==> src/rtl/fifo_arb_pkg.sv <==
// fifo_arb_pkg: shared FSM state type and default sizing for the FIFO write arbiter.
package fifo_arb_pkg;
   typedef enum logic {IDLE, BURST} state_t;
   localparam int DEF_WIDTH = 128;
   localparam int DEF_NUM_REQ = 4;
endpackage

==> src/rtl/rr_pick.sv <==
// rr_pick: round-robin winner selection.
// Ports: req (request vector), last (index granted last time),
//        win (first requester after last, wrapping), any (some request present).
module rr_pick #(
   parameter int N = 4,
   localparam int IW = $clog2(N)
) (
   input  logic [N-1:0]  req,
   input  logic [IW-1:0] last,
   output logic [IW-1:0] win,
   output logic          any
);
   // Scan from farthest to nearest so the nearest requester after last overwrites.
   always_comb begin
      win = '0;
      any = |req;
      for (int k = N; k >= 1; k--) begin
         logic [IW-1:0] c;
         c = IW'((int'(last) + k) % N);
         if (req[c]) win = c;
      end
   end
endmodule

==> src/rtl/fifo_wr_arbiter.sv <==
// fifo_wr_arbiter: packet-atomic round-robin arbiter feeding one shared FIFO write port.
// Ports: clk/rst (sync active-high); req_valid/req_last/req_data/req_ready per requester;
//        fifo_full/fifo_almost_full in; fifo_write_en/fifo_data_in registered write out;
//        grant_id current or last owner; busy high while a packet is in progress.
// Option: FIFO_ARB_THROTTLE_EN also stalls on fifo_almost_full and blocks new grants then.
module fifo_wr_arbiter
   import fifo_arb_pkg::*;
#(
   parameter int NUM_REQ = DEF_NUM_REQ,
   parameter int WIDTH = DEF_WIDTH,
   localparam int IW = $clog2(NUM_REQ)
) (
   input  logic                     clk,
   input  logic                     rst,
   input  logic [NUM_REQ-1:0]       req_valid,
   input  logic [NUM_REQ-1:0]       req_last,
   input  logic [NUM_REQ*WIDTH-1:0] req_data,
   output logic [NUM_REQ-1:0]       req_ready,
   input  logic                     fifo_full,
   input  logic                     fifo_almost_full,
   output logic                     fifo_write_en,
   output logic [WIDTH-1:0]         fifo_data_in,
   output logic [IW-1:0]            grant_id,
   output logic                     busy
);
   state_t        state, state_n;
   logic [IW-1:0] last_grant, win;
   logic          any, stall, can_grant, grant, accept, done;
`ifdef FIFO_ARB_THROTTLE_EN
   assign stall = fifo_full || fifo_almost_full;
   assign can_grant = !fifo_almost_full;
`else
   assign stall = fifo_full;
   assign can_grant = 1'b1;
`endif
   rr_pick #(.N(NUM_REQ)) u_pick (
      .req  (req_valid),
      .last (last_grant),
      .win  (win),
      .any  (any)
   );
   assign busy = state == BURST;
   assign grant = state == IDLE && any && can_grant;
   always_comb begin
      req_ready = '0;
      if (busy && !stall) req_ready[grant_id] = 1'b1;
   end
   assign accept = req_valid[grant_id] && req_ready[grant_id];
   assign done = accept && req_last[grant_id];
   always_comb begin
      state_n = state;
      if (grant) state_n = BURST;
      if (done) state_n = IDLE;
   end
   always_ff @(posedge clk) begin
      if (rst) state <= IDLE;
      else state <= state_n;
   end
   // The write is registered; the FIFO full threshold leaves a slot for this in-flight beat.
   always_ff @(posedge clk) begin
      if (rst) begin
         last_grant <= IW'(NUM_REQ - 1);
         grant_id <= '0;
         fifo_write_en <= 1'b0;
         fifo_data_in <= '0;
      end else begin
         fifo_write_en <= accept;
         if (grant) grant_id <= win;
         if (done) last_grant <= grant_id;
         if (accept) fifo_data_in <= req_data[int'(grant_id)*WIDTH +: WIDTH];
      end
   end
endmodule

==> config.mk <==
export PLATFORM = asap7
export DESIGN_NAME = fifo_wr_arbiter
export DESIGN_NICKNAME = d
export VERILOG_FILES = /design/src/rtl/fifo_arb_pkg.sv /design/src/rtl/rr_pick.sv /design/src/rtl/fifo_wr_arbiter.sv
export SDC_FILE = /design/constraint.sdc
export NUM_CORES = 1
export LEC_CHECK = 0
export ABC_AREA = 0
export BUFFER_PORTS_ARGS = -buffer_cell BUFx2_ASAP7_75t_R
export CORE_AREA = 1 1 21.4 21.6
export CORNER = BC
export CTS_CLUSTER_DIAMETER = 50
export DETAILED_ROUTE_END_ITERATION = 10
export DIE_AREA = 0 0 22.4 22.6
export PLACE_DENSITY = 0.77
export SYNTH_ARGS = -nofsm -noshare
export SYNTH_HDL_FRONTEND = slang
export SYNTH_HIERARCHICAL = 1
export SYNTH_MINIMUM_KEEP_SIZE = 0
export SYNTH_SLANG_ARGS = --single-unit
==> constraint.sdc <==
# times in ps, capacitances in fF
create_clock -name clk -period 470 [get_ports clk]
set_input_delay 0 -clock clk [delete_from_list [all_inputs] [get_ports clk]]
set_output_delay 0 -clock clk [all_outputs]
set_load 2 [all_outputs]
## Yosys cells after proc, flatten, opt, wreduce, memory -nomap -nowiden

Index checks and enable logic that the tools add are counted.

| cells by class | value |
|---|---|
| $lt $le $gt $ge | 6 |
| $add $sub $neg | 4 |
| shift-type cells | 1 |
| bitwise logic cells | 1 |
| muxes and demuxes | 21 |
| div/mod/pow operators | 0 |
| multiply operators | 0 |
| eq/ne operators | 0 |
| reduce and logical (&&, ||, !) cells | 8 |

Operators with widths:

| kind | count |
|---|---|
| variable part select 512 x 10 -> 128 bit | 1 |
| less-than comparator 2 x 3 -> 1 bit, second input constant | 5 |
| binary-select mux 1 bit (select 2 bit) | 7 |
| two-way mux 1 bit | 8 |
| two-way mux 2 bit | 4 |
| logical AND 1 bit | 5 |
| adder 2 x 1 -> 2 bit, second input constant | 2 |
| adder 2 bit, second input constant | 2 |
| two-way mux 4 bit | 1 |
| OR reduction 4 bit | 1 |
| demux 1 bit (select 2 bit) | 1 |
| >= comparator 2 x 1 -> 1 bit, second input constant | 1 |
| OR reduction 2 bit | 1 |
| zero test 1 bit | 1 |
| NOT 1 bit | 1 |

| storage, ports and cells | value |
|---|---|
| latch bits | 0 |
| memory bits (read-only) | 0 |
| output and inout port bits | 136 |
| register bits | 134 |
| word-level logic and storage cells | 46 |
| memories kept | 0 |
| RAM bits | 0 |

## Logic depth before layout (Yosys ltp)

Gate-level depths: netlist (run 1).

| depth | value |
|---|---|
| depth after elaboration | 10 |
| mapped depth | 9 |
| mapped depth without buffers | 6 |

## Cells and area by module

The synthesis (run 1) kept the hierarchy.

Modules (own cells, without submodules):

| module | seq. area each (sq um) | area an instance (sq um) | instances | cells each |
|---|---|---|---|---|
| fifo_wr_arbiter | 39.074 | 152.623 | 1 | 1,458 |
| rr_pick | 0.000 | 1.312 | 1 | 16 |

## Least setup slack after synthesis (run 1)

Ideal clock, no wire load.

| timing | value |
|---|---|
| kind | register to register |
| start point | reg grant_id[1] |
| end point | reg fifo_data_in[102] |
| cell stages (with the launch flop) | 8 |
| path buffers | 4 |
| library setup time | 15.2 ps |
| setup slack | 278.0 ps |
| arrival | 176.8 ps |
| cells stage by stage | DFFHQNx1 -> BUFx3 -> OR3x1 -> OAI22x1 -> BUFx6f -> BUFx12f -> BUFx2 -> OA211x2 |

| on the way | value |
|---|---|
| longest elaborated chain between the ends | 8 |

Ends and longest elaborated chain:

| item | line | source |
|---|---|---|
| start: declaration | fifo_wr_arbiter.sv:23 | `output logic [IW-1:0] grant_id,` |
| start signal: assignment | fifo_wr_arbiter.sv:68 | `if (grant) grant_id <= win;` |
| less-than comparator 2 x 3 -> 1 bit (not written as such) / >= comparator 2 x 1 -> 1 bit (equally long branches) | fifo_wr_arbiter.sv:46 | `if (busy && !stall) req_ready[grant_id] = 1'b1;` |
| logical AND 1 bit (not written as such) | fifo_wr_arbiter.sv:46 |  |
| two-way mux 1 bit (not written as such) | fifo_wr_arbiter.sv:46 |  |
| demux 1 bit (select 2 bit) | fifo_wr_arbiter.sv:46 |  |
| two-way mux 4 bit | fifo_wr_arbiter.sv:46 |  |
| binary-select mux 1 bit (select 2 bit) | fifo_wr_arbiter.sv:48 | `assign accept = req_valid[grant_id] && req_ready[grant_id];` |
| two-way mux 1 bit (not written as such) | fifo_wr_arbiter.sv:48 |  |
| logical AND 1 bit | fifo_wr_arbiter.sv:48 |  |
| end signal: assignment | fifo_wr_arbiter.sv:70 | `if (accept) fifo_data_in <= req_data[int'(grant_id)*WIDTH +: WIDTH];` |
| end: declaration | fifo_wr_arbiter.sv:22 | `output logic [WIDTH-1:0] fifo_data_in,` |

Several ways; a longest one is shown, not always the timed one. The select of a mux whose other input is x is not followed.
A chain may end at the register's enable or synchronous reset.

## Worst setup path after layout (run 1)

| timing | value |
|---|---|
| start point | reg grant_id[0] |
| end point | reg fifo_data_in[80] |

Same word-level chain as after synthesis.

==> Implementation_results.wiki, run 1 <==
{| class="wikitable"
! Metric !! Value
|-
| Final GP Congestion || roughly 0.63
|-
| Final-report max-slew violation count || 0
|-
| DP Worst Slack || 182.6 ps
|-
| Upper clock frequency limit || 2675 MHz
|-
| Width of the chip || ~22 um
|-
| Setup violators final || 0
|-
| Leakage Power || 168.3 nW
|-
| Max stage delay cell, worst path || DFFHQNx3
|-
| Core occupancy in the finished layout || 60.39%
|-
| Number of flip-flops and latches in the synthesized netlist || 134
|-
| Internal power contribution || 0.001255 W
|-
| Status || complete, no violations
|-
| Post-detailed-route count of antenna-violating nets || 0
|-
| Distinct cell type count of the synthesized netlist || 22
|-
| Largest net degree at the start of global routing || 132
|-
| Cell repeated most along the worst path || BUFx2
|-
| Max Fanout on Critical Path || 126
|-
| Detailed-route DRC error count || 0
|-
| Clock-pin slew of the registers on the worst-case setup and hold paths || 12 ps
|-
| Worst-case headroom to the max-slew limit || 4.861%
|-
| Startpoint-to-endpoint class of the critical path || reg -> reg
|-
| Maximum clock skew at final layout || 3.424 ps
|-
| Reg power frac || 27.9%
|-
| Share of total power consumed by net switching || 30.13%
|-
| Worst path cell trace || BUFx6f > NAND2x1 > OA211x2 > BUFx2 > OAI21x1 > BUFx2 > OA211x2 > BUFx2
|-
| Vertical die dimension || 22.60 um
|-
| Warnings, synthesis || 33
|-
| Clk pwr share || 30.2%
|-
| Yosys top cell area share || 29.48%
|-
| Unrepaired setup endpoints after global routing || no
|-
| Area of the die || 506.2 um2
|-
| Fraction of the cycle the final worst path needs || 79.53%
|-
| First-pass GRT wire length || 8327 um
|-
| Sequential share of the synthesized area || between 20% and 30%
|-
| Htree depth || 4
|-
| First-pass iteration count of the detailed router || 4
|-
| Average wire length per cell after detail routing || 2.057 um
|-
| Actual slew at the worst max-slew pin || 304.4 ps
|-
| Biggest area contributors in the synthesized netlist || OA211x2 29%, DFFHQNx1 25%, NAND2x1 15%
|-
| Worst Setup Slack, final || 96.20 ps
|-
| Maxcap violations || 0
|-
| Netlist area before placement || 153.9 um2
|-
| Number of placed I/O pins || 660
|-
| Post-synthesis average cell area || around 0.10 um2
|-
| Largest buffer count on any clock path || 2
|-
| Synthesis-to-layout area growth || 63.88%
|-
| Kind of launch point of the worst setup path || flip-flop
|-
| Number of CTS-inserted buffers || 17
|-
| Clock latency on the worst-skew pair || ~63 ps
|-
| Kind of end point of the critical path || flip-flop
|-
| Combined buffer and inverter count along the critical path || 4
|-
| Most frequent cells after synthesis || 399 x INVx1, 389 x OA211x2, 262 x NAND2x1
|-
| Floorplan core area || 417.7 um2
|-
| TritonCTS Sinks || around 130
|-
| CTS root buffer || BUFx4
|-
| TritonCTS clock tree || built
|-
| Total global routing track utilization || between 10% and 20%
|-
| Total number of placement rows || 76
|-
| Path category of the worst min-delay check || in -> reg
|-
| Via count || around 19k
|-
| Number of vias per cell || 6.609
|-
| Detailed placement HPWL || 3813 um
|-
| Count of fill cells added during filler insertion || 1734
|-
| Crit path required time || 529 ps
|-
| Gate count of the mapped netlist || 1474
|-
| Initial standard-cell utilization of the core || a little under two fifths
|-
| Net count after synthesis || 1998
|-
| Worst vdd rail ir drop || 0.002623 V
|-
| Vias in the first global route || 17.22k
|-
| Data arrival time of the critical path || 433 ps
|-
| Antenna diode count || 0
|-
| Most common cell in the synthesized netlist || INVx1
|-
| Number of setup buffers added after CTS || 0
|-
| Power per unit of standard cell area || 7121 nW/um2
|-
| Switching power summed over all nets || 0.0005412 W
|-
| Yosys top cell by area || OA211x2
|-
| Overflow left after global routing || 0
|-
| Final Net Count || ~3.2k
|-
| Total of buffers placed on input and output ports || 658
|-
| Endpoints failing hold || 0
|-
| Crit path time final || 373.8 ps
|-
| Final hold slack || 5.119 ps
|-
| Dominant delay contributor by cell family on the critical path || buffers and inverters
|-
| Fraction of synthesis flops using an asynchronous set or reset pin || 0%
|-
| Top FF cell, synth || DFFHQNx1
|-
| Sum of negative setup slack || 0 ps
|-
| Worst stage delay on the critical path || 78 ps
|-
| Total routed wirelength || 5907 um
|-
| Number of design-rule violations left by the first detailed-router iteration || between 400 and 500
|-
| Proportion of power drawn by combinational gates || about two fifths
|-
| Share of cells above drive strength 1 || 65.32%
|}
==> per-layer routing <==
layer	track usage, %	wire length, um
M7	0	0
M2	25.01	1687
M6	0	0
M4	6.747	976
M5	6.033	470
M3	24.79	2772
==> through the flow <==
| step | total power [W] | instance area, um2 | std cells |
|---|---|---|---|
| after floorplan | 0.0009251 | 153.9 | 1474 |
| after global placement | 0.001088 | 197.6 | 2175 |
| after detailed placement | 0.001093 | 197.6 | 2175 |
| after CTS | 0.001724 | 236.1 | 2649 |
| after global routing | 0.001841 | 252.3 | 2871 |
| final | 0.001796 | 252.3 | 2871 |
==> logic make-up (layout without fill, tap and decap cells) <==
family	count (synthesis)	after routing	synth area share, %
flip-flops	134	134	25.38
AO/OA/AOI/OAI	533	533	40.32
buffers and inverters	530	1775	18.54
AND/OR/NAND/NOR	277	277	15.76
==> registers in the layout (all words and copies together) (netlist names) <==
register / cells
fifo_data_in: 128
grant_id: 2
last_grant: 2
busy: 1
fifo_write_en: 1
==> worst reg2reg max path, stage by stage (launching register included) <==
cell and delay (ps):
DFFHQNx3 78, BUFx6f 53, NAND2x1 134, OA211x2 26, BUFx2 15, OAI21x1 7, BUFx2 16, OA211x2 24
BUFx2 16
==> power by group through the flow <==
stage	Clock, W	Sequential, W	Combinational (W)
after detailed placement	0	0.000513	0.000579
after global routing	0.000562	0.000502	0.000777
final	0.000543	0.000501	0.000753
after CTS	0.000547	0.000500	0.000677
after floorplan	0	0.000509	0.000416
after global placement	0	0.000513	0.000575
==> area by class of cell <==
class                           count  area, um2  share of cell area [%]
Timing Repair Buffer             1344      98.69                   39.12
Clock inverter                      6     0.5395                  0.2138
Multi-Input combinational cell    810      86.33                   34.22
Inverter                          400      17.54                   6.953
Clock buffer                       25      5.613                   2.225
Sequential cell                   134      39.12                   15.51
Tap cell                          152      4.432                   1.757
==> cells in the final DEF, fill, tap and decap left out, drive strengths merged <==
cell / instances
AND3: 3
OA211: 389
AOI21: 4
OAI21: 129
OA21: 1
OR4: 1
OR3: 3
INV: 406
AO221: 1
OA22: 1
NAND2: 262
OAI22: 1
AO21: 6
AND2: 4
AO32: 1
NOR2: 4
BUF: 1369
DFFHQN: 134
==> final timing paths <==
path | start | end | slack [ps] | depth (start not counted)
setup / recovery | grant_id[0] | fifo_data_in[80] | 96 | 8
setup reg to reg | grant_id[0] | fifo_data_in[80] | 96 | 8
hold / removal | req_last[1] | last_grant[1] | 5 | 6
hold reg to reg | last_grant[0] | last_grant[0] | 60 | 4
==> repair_timing <==
item                                   in CTS  in global routing
hold buffers                              443                222
gates resized for setup                     0                  0
setup endpoints to repair                   0                  0
endpoints found under the hold margin     133                 46
(Power assumes the default switching activity.)
==> inputs of run 2 (changes only) <==
ABC_AREA = 1   (was 0)
CORE_AREA = 1 1 21.9 22.1   (was 1 1 21.4 21.6)
DIE_AREA = 0 0 22.9 23.1   (was 0 0 22.4 22.6)
PLACE_DENSITY = 0.7   (was 0.77)
clock period = 350 ps   (was 470 ps; I/O delays follow)
==> Implementation_results.wiki, run 2 <==
{| class="wikitable"
! Metric !! Value
|-
| Final GP Congestion || 0.6634
|-
| Clock latency on the worst-skew pair || 64 ps
|-
| Post-detailed-route count of antenna-violating nets || 0
|-
| Dominant delay contributor by cell family on the critical path || buffers and inverters
|-
| Combined buffer and inverter count along the critical path || 7
|-
| Cells resized by post-CTS repair || 0
|-
| Average wire length per cell after detail routing || 2.304 um
|-
| Max Fanout on Critical Path || 27
|-
| Actual slew at the worst max-slew pin || 147.9 ps
|-
| Distinct cell type count of the synthesized netlist || 23
|-
| Total global routing track utilization || between 10 and 15%
|-
| Non-filler instance count after layout || 2716
|-
| Kind of launch point of the worst setup path || flip-flop
|-
| Path category of the worst min-delay check || in -> reg
|-
| M3 track utilization from global routing || 22.23%
|-
| Initial standard-cell utilization of the core || 31.25%
|-
| Max stage delay cell, worst path || DFFHQNx1
|-
| Crit path time final || 316.5 ps
|-
| Fraction of synthesis flops using an asynchronous set or reset pin || 0%
|-
| Overflow left after global routing || 0
|-
| Unrepaired setup endpoints after global routing || no
|-
| Worst stage delay on the critical path || 77 ps
|-
| Regs by FF count || fifo_data_in (128), grant_id (2), last_grant (2)
|-
| Data arrival time of the critical path || 375 ps
|-
| Core occupancy in the finished layout || 58.20%
|-
| Sequential share of the synthesized area || 28.85%
|-
| Crit path required time || between 400 and 500 ps
|-
| Highest-count cells in the layout ignoring fill and taps || 1493 x BUFx2, 256 x AOI22x1, 148 x NAND2x1
|-
| Total of buffers placed on input and output ports || 658
|-
| Clock-pin slew of the registers on the worst-case setup and hold paths || 12 ps
|-
| Placed insts || 1851
|-
| Gate count of the mapped netlist || between 1k and 1.5k
|-
| Yosys top cell area share || just under 30%
|-
| Detailed-route DRC error count || 0
|-
| Endpoints failing hold || 88
|-
| Most frequent cells after synthesis || 256 x AOI22x1, 148 x NAND2x1, 138 x INVx1
|-
| Most frequent standard cell in the layout excluding fill and tap cells || BUFx2
|-
| Fraction of the cycle the final worst path needs || 90.41%
|-
| Largest register by flop count || fifo_data_in
|-
| Most used routing layer || M2
|-
| Width of the chip || 22.90 um
|-
| Largest net degree at the start of global routing || 51
|-
| Post-synthesis average cell area || 0.1245 um2
|-
| Number of flip-flops and latches in the synthesized netlist || 134
|-
| Synthesis-to-layout area growth || 86.23%
|-
| Share of cells above drive strength 1 || between 60% and 70%
|-
| Floorplan core area || 433.3 um2
|-
| M2 track demand over resource in global routing || 23.20%
|-
| Yosys top cell by area || DFFHQNx1
|-
| Area of the die || 529.0 um2
|-
| Worst-case headroom to the max-slew limit || 53.79%
|-
| Status || complete, but fails checks
|-
| Final hold slack || -14.59 ps
|-
| Number of vias per cell || 6.682
|-
| Total number of placement rows || just under 80
|-
| Leakage Power || 174.9 nW
|-
| Worst path cell trace || INVx4 > NAND2x1 > AOI21x1 > OAI21x1 > BUFx6f > BUFx3 > AO21x1 > BUFx2 > BUFx2 > AOI21x1 > BUFx2 > BUFx2
|-
| First-pass iteration count of the detailed router || 4
|-
| Power per unit of standard cell area || 9526 nW/um2
|-
| Register area || 39.07 um2
|-
| Hold-fix buffers, CTS || 380
|-
| First-pass GRT wire length || around 7800 um
|-
| Top FF cell, synth || DFFHQNx1
|-
| CTS root buffer || BUFx4
|-
| Number of design-rule violations left by the first detailed-router iteration || a little under 300
|-
| M4 track demand over resource in global routing || ~7%
|-
| Warnings, synthesis || 33
|-
| TritonCTS clock tree || built
|-
| Flip-flop count of the largest register, all copies and words added || 128
|-
| Failing checks || negative hold slack
|-
| Count of fill cells added during filler insertion || ~1.8k
|-
| Htree depth || 4
|-
| Final-report max-slew violation count || 0
|-
| Net count after synthesis || 1612
|-
| Via count || 18.15k
|-
| Upper clock frequency limit || about 3200 MHz
|-
| Maxcap violations || 0
|-
| Number of CTS-inserted buffers || 17
|-
| Biggest area contributors in the synthesized netlist || DFFHQNx1 29%, AOI22x1 28%, AOI21x1 12%
|-
| Worst vdd rail ir drop || 0.005158 V
|-
| TritonCTS Sinks || 134
|-
| Detailed placement HPWL || ~3900 um
|-
| Pwr Total || 0.002402 W
|-
| Vias in the first global route || 14.99k
|-
| Startpoint-to-endpoint class of the critical path || reg -> reg
|-
| Most common cell in the synthesized netlist || AOI22x1
|-
| Sum of negative setup slack || 0 ps
|-
| Vertical die dimension || 23.10 um
|-
| Number of setup buffers added after CTS || 0
|-
| Cell repeated most along the worst path || BUFx2
|-
| Number of placed I/O pins || 660
|-
| Kind of end point of the critical path || flip-flop
|-
| Largest buffer count on any clock path || 2
|-
| Netlist area before placement || around 140 um2
|-
| Maximum clock skew at final layout || roughly 3.4 ps
|-
| Setup violators final || 0
|-
| Area taken by multi-input logic gates || 82.19 um2
|-
| Antenna diode count || 0
|-
| Final Net Count || 3073
|-
| Total routed wirelength || 6257 um
|}
[run 2: cell families (layout without fill, tap and decap cells)]
logic type             count (synthesis)  after routing  share of synthesized area (%)
XOR/XNOR                               1              1                         0.1292
flip-flops                           134            134                          28.85
buffers and inverters                244           1718                          10.63
AO/OA/AOI/OAI                        532            532                          48.57
AND/OR/NAND/NOR                      177            177                          11.82
[run 2: per-stage QoR]
step	worst slack, ps	cell area, um2	hold WS, ps
floorplan	164.0	135.4	14.48
global placement	87.95	185.6	28.01
detailed placement	85.74	185.6	28.34
CTS	61.66	219.2	-41.06
global route	25.57	252.2	-17.49
finish	33.55	252.2	-14.59
[run 2: area by class of cell]
cell class	instances	area share [%]
multi-input combinational	710	32.59
clock inverter	3	0.08672
clock buffer	29	2.232
tap	154	1.781
inverter	142	2.521
timing repair buffer	1544	45.30
sequential	134	15.49
[run 2: power by group]
group / internal, W / switching [W]
Sequential: 0.000632 / 0.0000148
Combinational: 0.000539 / 0.000527
Clock: 0.000446 / 0.000243
Total: 0.00162 / 0.000785
[run 2: path summary, 6_finish.rpt]
| kind | startpoint | endpoint | slack (ps) | cells after the start |
|---|---|---|---|---|
| max reg2reg | grant_id[0] | fifo_data_in[125] | 34 | 12 |
| max | grant_id[0] | fifo_data_in[125] | 34 | 12 |
| min | req_data[147] | fifo_data_in[19] | -15 | 6 |
| min reg2reg | fifo_data_in[26] | fifo_data_in[26] | 61 | 4 |
[run 2: worst min-delay path, cell delays in order]
cell,delay (ps)
BUFx2,11
AOI22x1,6
AO21x1,12
BUFx2,13
AOI21x1,6
BUFx2,13
[run 2: routing by layer]
| layer | part of all wire, % | wire [um] |
|---|---|---|
| M2 | 29 | 1800 |
| M4 | 16 | 1017 |
| M6 | 0.064 | 4 |
| M5 | 7.4 | 460 |
| M3 | 48 | 2974 |
| M7 | 0 | 0 |
==> inputs of run 3 (changes only) <==
CTS_CLUSTER_DIAMETER = default   (was 50)
REMOVE_ABC_BUFFERS = 1   (was default)
==> Implementation_results.wiki, run 3 (synthesis gave the netlist of run 2 again) <==
{| class="wikitable"
! Metric !! Value
|-
| Power per unit of standard cell area || 9569 nW/um2
|-
| Proportion of power drawn by combinational gates || 44.0%
|-
| Cells resized by post-CTS repair || 0
|-
| TritonCTS Sinks || 134
|-
| Reg2reg start || grant_id[0]
|-
| Cell Area, Placed || 185.7 um2
|-
| Detailed-route DRC error count || 0
|-
| Data arrival time of the critical path || 399 ps
|-
| Overflow left after global routing || 0
|-
| CTS root buffer || BUFx4
|-
| Post-detailed-route count of antenna-violating nets || 0
|-
| Worst vdd rail ir drop || 0.004887 V
|-
| Placed insts || 1853
|-
| Most frequent standard cell in the layout excluding fill and tap cells || BUFx2
|-
| Endpoints failing hold || between 80 and 90
|-
| Clock latency on the worst-skew pair || ~63 ps
|-
| Hold Path Depth || 6
|-
| Max stage delay cell, worst path || DFFHQNx1
|-
| Failing checks || negative hold slack
|-
| Non-filler instance count after layout || 2717
|-
| Kind of launch point of the worst setup path || flip-flop
|-
| Final GP Congestion || 0.6029
|-
| Initial standard-cell utilization of the core || 31.25%
|-
| Actual slew at the worst max-slew pin || 187.8 ps
|-
| Width of the chip || 22.90 um
|-
| Vias in the first global route || ~15k
|-
| Detailed placement HPWL || 3670 um
|-
| Kind of end point of the critical path || flip-flop
|-
| Vertical die dimension || 23.10 um
|-
| Dominant delay contributor by cell family on the critical path || buffers and inverters
|-
| First-pass iteration count of the detailed router || 4
|-
| Share of cells above drive strength 1 || 62.50%
|-
| Max Fanout on Critical Path || 20
|-
| Combined buffer and inverter count along the critical path || 8
|-
| Upper clock frequency limit || 2950 MHz
|-
| Final Net Count || roughly 3.1k
|-
| Startpoint-to-endpoint class of the critical path || reg -> reg
|-
| Final hold slack || -14.96 ps
|-
| Largest buffer count on any clock path || 2
|-
| Switching power summed over all nets || 0.0007837 W
|-
| Reg power frac || 26.8%
|-
| Synthesis-to-layout area growth || 86.43%
|-
| Number of design-rule violations left by the first detailed-router iteration || 251
|-
| Fraction of the cycle the final worst path needs || 96.84%
|-
| Unrepaired setup endpoints after global routing || no
|-
| Worst path cell trace || INVx4 > NAND2x1 > AOI21x1 > OAI21x1 > BUFx3 > BUFx6f > AO21x1 > BUFx2 > BUFx2 > AOI21x1 > BUFx2 > BUFx2 > BUFx2
|-
| Worst stage delay on the critical path || approximately 77 ps
|-
| Floorplan core area || 433.3 um2
|-
| Post-route cell area || about 250 um2
|-
| Number of vias per cell || 6.653
|-
| Status || complete, but fails checks
|-
| Total of buffers placed on input and output ports || 658
|-
| Internal power contribution || 0.001632 W
|-
| Critical path origin || grant_id[0]
|-
| Average wire length per cell after detail routing || 2.212 um
|-
| Area of the die || 529.0 um2
|-
| Final-report max-slew violation count || 0
|-
| Clk pwr share || 29.2%
|-
| Cell repeated most along the worst path || BUFx2
|-
| Largest register by flop count || fifo_data_in
|-
| Hold-fix buffers, CTS || 380
|-
| Worst-case headroom to the max-slew limit || 41.32%
|-
| Worst hold start || req_data[143]
|-
| Largest net degree at the start of global routing || 46
|-
| Regs by FF count || fifo_data_in (128), grant_id (2), last_grant (2)
|-
| Htree depth || 4
|-
| Setup violators final || 0
|-
| Via count || about 18k
|-
| Maxcap violations || 0
|-
| Flip-flop count of the largest register, all copies and words added || 128
|-
| Number of gates on the worst path with buffers counted || 13
|-
| Antenna diode count || 0
|-
| Path depth of the worst reg2reg path || 13
|-
| Leakage Power || 175.7 nW
|-
| Total global routing track utilization || 11.08%
|-
| Highest-count cells in the layout ignoring fill and taps || 1492 x BUFx2, 256 x AOI22x1, 148 x NAND2x1
|-
| Crit path time final || 338.9 ps
|-
| Maximum clock skew at final layout || between 3 and 4 ps
|-
| Crit path required time || 410 ps
|-
| Number of setup buffers added after CTS || 0
|-
| TritonCTS clock tree || built
|-
| Path category of the worst min-delay check || in -> reg
|-
| Total routed wirelength || approximately 6000 um
|-
| Number of placed I/O pins || 660
|-
| First-pass GRT wire length || 7545 um
|-
| Share of total power consumed by net switching || 32.44%
|-
| Total number of placement rows || 77
|-
| Number of CTS-inserted buffers || 17
|-
| Clock-pin slew of the registers on the worst-case setup and hold paths || roughly 12 ps
|}
## run 3: metrics by stage
stage          worst slack [ps]  hold slack, ps  setup TNS [ps]  total power (W)  utilization, %
3_5_place_dp              78.35           28.13               0         0.001426           42.86
4_1_cts                   50.48          -41.17               0         0.002242           50.62
5_1_grt                   3.635          -18.76               0         0.002474           58.26
6_report                  11.06          -14.96               0         0.002416           58.26
3_3_place_gp              83.73           27.81               0         0.001423           42.86
2_1_floorplan            -482.8          -5.266          -54343         0.001431               -
## run 3: worst min-delay path, delay by kind of cell
kind	cells	cell delay [ps]
buffers and inverters	3	37
AO/OA/AOI/OAI	3	25
## run 3: final timing paths
path | endpoint | slack (ps)
max | fifo_data_in[28] | 11
min | fifo_data_in[15] | -15
max reg2reg | fifo_data_in[28] | 11
min reg2reg | fifo_data_in[44] | 61
## run 3: layer usage
layer	routed length (um)	up-vias	GRT usage, %
M3	2834	1881	21.04
M4	940	421	5.352
M7	0	-	0
M2	1807	9025	23.17
M1	-	6750	-
M6	0	0	0
M5	429	0	4.916
## run 3: final cells by class
class	instances	area (um2)
clock buffers	27	5.715
clock inverters	3	0.2187
flip-flops and latches	134	39.07
well taps	154	4.491
inverters	142	6.357
fillers	1690	180.9
repair buffers	1547	114.4
multi-input cells	710	82.19
## run 3: power by group through the flow
| stage | clock network (W) | registers [W] | logic (W) |
|---|---|---|---|
| 3_5_place_dp | 0 | 0.000664 | 0.000762 |
| 5_1_grt | 0.000731 | 0.000648 | 0.00109 |
| 2_1_floorplan | 0 | 0.000662 | 0.000769 |
| 6_report | 0.000706 | 0.000647 | 0.00106 |
| 3_3_place_gp | 0 | 0.000664 | 0.000759 |
| 4_1_cts | 0.000712 | 0.000647 | 0.000883 |
